**src/rtl/mips_mem_pkg.sv**
```systemverilog
// Shared definitions for the wait-state data-memory responder: word width,
// responder FSM states, the misaligned-access poison word and the legal
// LATENCY range.
package mips_mem_pkg;

  localparam int WORD_W      = 32;
  localparam int LATENCY_MIN = 1;
  localparam int LATENCY_MAX = 15;

  localparam logic [WORD_W-1:0] POISON_WORD = 32'hDEADBEEF;

  typedef enum logic [1:0] {
    IDLE = 2'd0,
    WAIT = 2'd1,
    RESP = 2'd2
  } dmem_state_t;

  // Counter preload for a given latency. An out-of-range latency is clamped
  // into the legal window, so the counter can never wrap.
  function automatic logic [3:0] ctr_load_val(input int lat);
    int l;
    l = lat;
    if (l < LATENCY_MIN) l = LATENCY_MIN;
    if (l > LATENCY_MAX) l = LATENCY_MAX;
    return 4'(l - 1);
  endfunction

endpackage

```
**src/rtl/dmem_latency_ctr.sv**
```systemverilog
// 4-bit load/decrement counter that times the wait states of one memory
// request. done_o flags the last wait cycle (count == 1).
module dmem_latency_ctr
  import mips_mem_pkg::*;
(
  input  logic       clk,
  input  logic       rst,
  input  logic       load_i,
  input  logic [3:0] load_val_i,
  input  logic       dec_i,
  output logic [3:0] cnt_o,
  output logic       done_o
);

  logic [3:0] cnt_q;
  logic [3:0] cnt_d;

  // Next count: a load takes precedence over a decrement, and the count
  // never decrements below zero.
  always_comb begin
    cnt_d = cnt_q;
    if (load_i) begin
      cnt_d = load_val_i;
    end else if (dec_i && (cnt_q != 4'd0)) begin
      cnt_d = cnt_q - 4'd1;
    end
  end

  // Count register, cleared by reset.
  always_ff @(posedge clk) begin
    if (rst) begin
      cnt_q <= 4'd0;
    end else begin
      cnt_q <= cnt_d;
    end
  end

  assign cnt_o  = cnt_q;
  assign done_o = (cnt_q == 4'd1);

endmodule

```
**src/rtl/dmem_wait_responder.sv**
```systemverilog
// Word-addressed data RAM that answers a MIPS core's data port after a
// programmable number of wait states. A request is accepted in IDLE, waits
// in WAIT, and completes with a one-cycle ready pulse in RESP.
//
// Handshake: the core holds memread/memwrite (plus dataadr/writedata) high
// until it samples ready=1; the responder accepts only in IDLE, so a request
// still held during RESP is taken again in the following IDLE cycle.
//
// Optional build macro DMEM_ALIGN_CHECK_EN adds the 'misaligned' output:
// requests with dataadr[1:0] != 0 still complete after LATENCY cycles, but
// their RAM write is suppressed and they return the poison word.
module dmem_wait_responder
  import mips_mem_pkg::*;
#(
  parameter int DEPTH_WORDS = 64,
  parameter int LATENCY     = 2,
  parameter int ADDR_W      = 32
) (
  input  logic              clk,
  input  logic              rst,
  input  logic              memread,
  input  logic              memwrite,
  input  logic [ADDR_W-1:0] dataadr,
  input  logic [WORD_W-1:0] writedata,
  output logic [WORD_W-1:0] readdata,
`ifdef DMEM_ALIGN_CHECK_EN
  output logic              misaligned,
`endif
  output logic              ready,
  output logic [1:0]        dbg_state
);

  localparam int         IDX_W    = $clog2(DEPTH_WORDS);
  localparam logic [3:0] LOAD_VAL = ctr_load_val(LATENCY);

  dmem_state_t       state_q;
  logic              ready_q;
  logic [WORD_W-1:0] readdata_q;
  logic [IDX_W-1:0]  idx_q;
  logic              op_write_q;
  logic              mis_cap_q;

  logic [WORD_W-1:0] mem_q [DEPTH_WORDS];

  logic [IDX_W-1:0]  idx_in;
  logic              req_in;
  logic              mis_in;
  logic              accept;
  logic              mem_we;
  logic              ctr_done;
  logic [3:0]        ctr_cnt_unused;
  logic              unused_addr_bits;

  assign idx_in = dataadr[IDX_W+1:2];
  assign req_in = memread | memwrite;
  assign accept = (state_q == IDLE) && req_in && !rst;

`ifdef DMEM_ALIGN_CHECK_EN
  logic mis_q;
  assign mis_in           = (dataadr[1:0] != 2'b00);
  assign unused_addr_bits = ^dataadr[ADDR_W-1:IDX_W+2];
  assign misaligned       = mis_q;
`else
  assign mis_in           = 1'b0;
  assign unused_addr_bits = ^{dataadr[ADDR_W-1:IDX_W+2], dataadr[1:0]};
`endif

  // Writes commit on the acceptance edge; a misaligned write never lands.
  assign mem_we = accept && memwrite && !mis_in;

  // Data returned in RESP: poison for a misaligned request, the RAM word for
  // an aligned read, and the previous value for an aligned write.
  function automatic logic [WORD_W-1:0] resp_word(input logic is_write,
                                                  input logic is_mis,
                                                  input logic [WORD_W-1:0] ram_word,
                                                  input logic [WORD_W-1:0] held);
    if (is_mis)        return POISON_WORD;
    else if (!is_write) return ram_word;
    else                return held;
  endfunction

  dmem_latency_ctr u_ctr (
    .clk        (clk),
    .rst        (rst),
    .load_i     (accept),
    .load_val_i (LOAD_VAL),
    .dec_i      (state_q == WAIT),
    .cnt_o      (ctr_cnt_unused),
    .done_o     (ctr_done)
  );

  // RAM array: not reset, written only when a request is accepted.
  always_ff @(posedge clk) begin
    if (mem_we) begin
      mem_q[idx_in] <= writedata;
    end
  end

  // Responder FSM with registered ready/readdata/misaligned outputs.
  always_ff @(posedge clk) begin
    if (rst) begin
      state_q    <= IDLE;
      ready_q    <= 1'b0;
      readdata_q <= '0;
      idx_q      <= '0;
      op_write_q <= 1'b0;
      mis_cap_q  <= 1'b0;
`ifdef DMEM_ALIGN_CHECK_EN
      mis_q      <= 1'b0;
`endif
    end else begin
      ready_q <= 1'b0;
`ifdef DMEM_ALIGN_CHECK_EN
      mis_q   <= 1'b0;
`endif
      case (state_q)
        IDLE: begin
          if (req_in) begin
            idx_q      <= idx_in;
            op_write_q <= memwrite;
            mis_cap_q  <= mis_in;
            if (LATENCY <= 1) begin
              state_q    <= RESP;
              ready_q    <= 1'b1;
              readdata_q <= resp_word(memwrite, mis_in, mem_q[idx_in], readdata_q);
`ifdef DMEM_ALIGN_CHECK_EN
              mis_q      <= mis_in;
`endif
            end else begin
              state_q <= WAIT;
            end
          end
        end
        WAIT: begin
          if (ctr_done) begin
            state_q    <= RESP;
            ready_q    <= 1'b1;
            readdata_q <= resp_word(op_write_q, mis_cap_q, mem_q[idx_q], readdata_q);
`ifdef DMEM_ALIGN_CHECK_EN
            mis_q      <= mis_cap_q;
`endif
          end
        end
        RESP: begin
          state_q <= IDLE;
        end
        default: begin
          state_q <= IDLE;
        end
      endcase
    end
  end

  assign ready     = ready_q;
  assign readdata  = readdata_q;
  assign dbg_state = state_q;

endmodule

```
**config.mk**
```make
export PLATFORM = ihp-sg13g2
export DESIGN_NAME = dmem_wait_responder
export DESIGN_NICKNAME = d
export VERILOG_FILES = /design/src/rtl/mips_mem_pkg.sv /design/src/rtl/dmem_latency_ctr.sv /design/src/rtl/dmem_wait_responder.sv
export SDC_FILE = /design/constraint.sdc
export NUM_CORES = 2
export LEC_CHECK = 0
export BUFFER_PORTS_ARGS = -buffer_cell sg13g2_buf_2
export CAP_MARGIN = 30
export CORE_MARGIN = 25
export CORE_UTILIZATION = 40
export DETAILED_ROUTE_END_ITERATION = 6
export PLACE_DENSITY = 0.57
export REMOVE_ABC_BUFFERS = 1
export SYNTH_ARGS = -nofsm -noshare
export SYNTH_HDL_FRONTEND = slang
export SYNTH_SLANG_ARGS = --single-unit
```
**constraint.sdc**
```tcl
create_clock -name clk -period 3.5 [get_ports clk]
set_input_delay 0.875 -clock clk [delete_from_list [all_inputs] [get_ports clk]]
set_output_delay 0.875 -clock clk [all_outputs]
set_load 0.05 [all_outputs]
```
==> run metrics <==
nets@finish 9393; Hold Path Stages 1; Slew headroom 68.52%; Pre-Repair DR Iteration Count 4; net switching power 10.30 mW; post-place instance area 192800 um^2; Post-Layout Cell Count 9343; CP max stage delay 0.55 ns; worst-skew pair later-pin latency 0.47 ns; GRT Total Usage 10.02%; buffers and inverters on the worst path 4; Residual DRC 0; Pint 51.71 mW; vias per cell 6.177; Num CTS Buffers 343; max cap viols 0; Design Power 62.03 mW; top-area cell type share of the netlist area 57.08%; Hold Buf Count CTS 0; HP Start mem_q[31][24]$_DFFE_PP_; Util after Layout 46.95%; status finished, violations left; Final WS setup 0.6736 ns; vias in the first global route 63370; f_max 0.3538 GHz; # rows 176; Cells after DPL 8980; max-fanout violation count 1; failing checks max-fanout violations; critical path capture point type flop; Initial DRC Count 2779; Starting Density 40.35%; I/O Buffers 76; Synth area leaders dfrbpq_1 (57%), mux2_1 (21%), mux4_1 (9.3%), buf_8 (2.7%), buf_4 (1.2%); first-pass GRT wire length 580.0 mm; post-synthesis cell type count 36; hpwl dp 316.9 mm; Tightest Pin Transition 0.7894 ns; Leak 16180 nW; Clock Sinks 2094; clk buf depth 4; drt total wl 415.7 mm; flop-to-flop setup slack 0.67 ns; synthesized area 179700 um^2; Clock Power Share 36.6%; WS Path Type reg -> reg; Crit path required time 3.83 ns; placer congestion estimate 0.4784; post-route cell area 209200 um^2; worst vdd ir 8.379 mV; initial antenna violation count 8; sequential area share after synthesis 57.08%; crit-path max FO 8; Slew Limit Fails 0; area leader, netlist dfrbpq_1; Avg Synthesized Cell Area 27.49 um^2; Clk pin slew, worst setup/hold paths 0.02 ns; aggregate global routing overflow 0; PostCTS Resize Cnt 0; Fin Hold WS 0.3131 ns; RR Endpoint readdata[14]$_SDFFE_PP0P_; clk_skew 0.01771 ns; # setup viols final 0; Pwr per Cell Area 296.6 nW/um^2; crit-path most repeated cell buf_2; Ports 103; cell family with the largest share of critical-path delay buffers and inverters; FF-to-FF path depth 9; fraction of layout cells with a size suffix above 1 7.911%; Total Die Area 518900 um^2; Routed WL per cell 44.50 um; Final ANT Viol Nets 0; CTS tree done; min-delay worst type reg -> reg; Seq cells post-synth 2094; worst slack at placement 0.3626 ns; Worst Path Arrival 3.16 ns; RSZ-0062 raised after global routing no; Final Hold Vio Count 0; Period Utilization, post-route 80.75%; CTS HTree Levels 6; Setup Fix Bufs, Post-CTS 0; fin crit period 2.826 ns; Sequential Power Share 56.6%; hold endpoint mem_q[31][24]$_DFFE_PP_; Net Sw Frac 16.61%; DR vias 57710; die height 720.3 um; critical register-to-register path startpoint idx_q[2]$_SDFFE_PP0P_; Area Overhead vs Synth 16.36%; die width 720.3 um; Crit-path slowest cell dfrbpq_1; YS warnings 1; core area 445500 um^2; Root Driver buf_16; largest net degree at the start of global routing 17; worst-path cell chain buf_2 > buf_2 > buf_1 > buf_2 > mux4_1 > a22oi_1 > a21oi_1 > nor4_1 > a21oi_1; tap cells 0; Post-Syn Instances 6539; combinational power share 6.8%; Worst Setup Start Kind flop; final setup TNS 0 ns
## worst max path at each step
stage	start	to	slack, ns	cells after the start
global route	idx_q[2]$_SDFFE_PP0P_	readdata[14]$_SDFFE_PP0P_	0.45	9
finish	idx_q[2]$_SDFFE_PP0P_	readdata[14]$_SDFFE_PP0P_	0.67	9
CTS	idx_q[2]$_SDFFE_PP0P_	readdata[14]$_SDFFE_PP0P_	0.63	9
floorplan	idx_q[2]$_SDFFE_PP0P_	readdata[14]$_SDFFE_PP0P_	-12.85	6
global placement	rst	mem_q[57][17]$_DFFE_PP_	0.38	9
detailed placement	rst	mem_q[61][11]$_DFFE_PP_	0.36	9
## sequential cells by signal (all words and copies together) (netlist names)
signal	count
idx_q	6
dbg_state	2
u_ctr.cnt_o	4
op_write_q	1
readdata	32
mem_q	2048
ready	1
## cells by family (layout without fill, tap and decap cells)
family                 count (synthesis)  in the layout  synth area share (%)
multiplexers                        2555           2555                 30.66
other                                  1           2095              0.004038
AND/OR/NAND/NOR                      592            592                 2.963
flip-flops                          2094           2094                 57.08
buffers and inverters                798           1508                 6.506
AO/OA/AOI/OAI                        499            499                 2.795
## worst register-to-register path, delay by kind of cell (launching register included)
kind	cells	stage delay, ns
buf+inv	4	1.15
flops	1	0.55
compound gates	3	0.38
mux	1	0.33
simple gates	1	0.29
## cell type report
| cell class | count | area, um^2 |
|---|---|---|
| Inverter | 14 | 81.65 |
| Fill cell | 24130 | 236300 |
| Timing Repair Buffer | 1132 | 9444 |
| Sequential cell | 2094 | 102600 |
| Clock buffer | 361 | 16380 |
| Tie cell | 2094 | 15200 |
| Antenna cell | 1 | 5.443 |
| Clock inverter | 1 | 7.258 |
| Multi-Input combinational cell | 3646 | 65460 |
## power by group through the flow
stage	Clock, mW	Combinational (mW)	Sequential (mW)
2_1_floorplan	0	5.88	35.4
3_3_place_gp	0	4.13	35.3
3_5_place_dp	0	4.16	35.4
4_1_cts	22.8	4.18	35.1
5_1_grt	23.7	4.53	35.2
6_report	22.7	4.20	35.1
## routing by layer
| layer | vias up | share of wire, % | global-route usage, % | wire length, um |
|---|---|---|---|---|
| Metal1 | 29530 | - | - | - |
| Metal2 | 27530 | 49 | 22.04 | 204200 |
| Metal5 | - | 0.026 | 0 | 109 |
| Metal4 | 20 | 1.2 | 0.05143 | 5137 |
| Metal3 | 638 | 50 | 18.23 | 206300 |
## layout by cell type, fill, tap and decap left out, drive strengths merged
cell	n
and4	15
nand4	15
nor2b	48
mux4	438
inv	15
nand2	132
a22oi	189
or2	9
a21o	10
tiehi	2094
antennanp	1
nor4	19
o21ai	150
or4	1
nand3	45
mux2	2117
dfrbpq	2094
a21oi	127
nor3	25
nor2	112
nand3b	5
and3	11
a221oi	23
buf	1493
nand2b	128
and2	27
## synth_stat cells
| library cell | number |
|---|---|
| nand2_1 | 123 |
| a21o_1 | 10 |
| buf_4 | 147 |
| and4_1 | 15 |
| buf_2 | 102 |
| mux4_1 | 438 |
| or4_1 | 1 |
| o21ai_1 | 150 |
| nor2_1 | 76 |
| buf_8 | 209 |
| a22oi_1 | 189 |
| and3_2 | 1 |
| inv_1 | 13 |
| dfrbpq_1 | 2094 |
| nand3b_1 | 5 |
| tiehi | 1 |
| nor2b_2 | 1 |
| and2_1 | 27 |
| nor2b_1 | 47 |
| nand2b_1 | 125 |
| and3_1 | 10 |
| buf_1 | 293 |
| nand2b_2 | 3 |
| mux2_1 | 2117 |
| nand2_2 | 9 |
| or2_1 | 9 |
| buf_16 | 33 |
| nor3_1 | 24 |
| nor2_2 | 36 |
| nor4_1 | 19 |
| a221oi_1 | 23 |
| nand4_1 | 15 |
| inv_4 | 1 |
| nor3_2 | 1 |
| a21oi_1 | 127 |
| nand3_1 | 45 |
No activity file was read; power rests on OpenSTA's default activity.
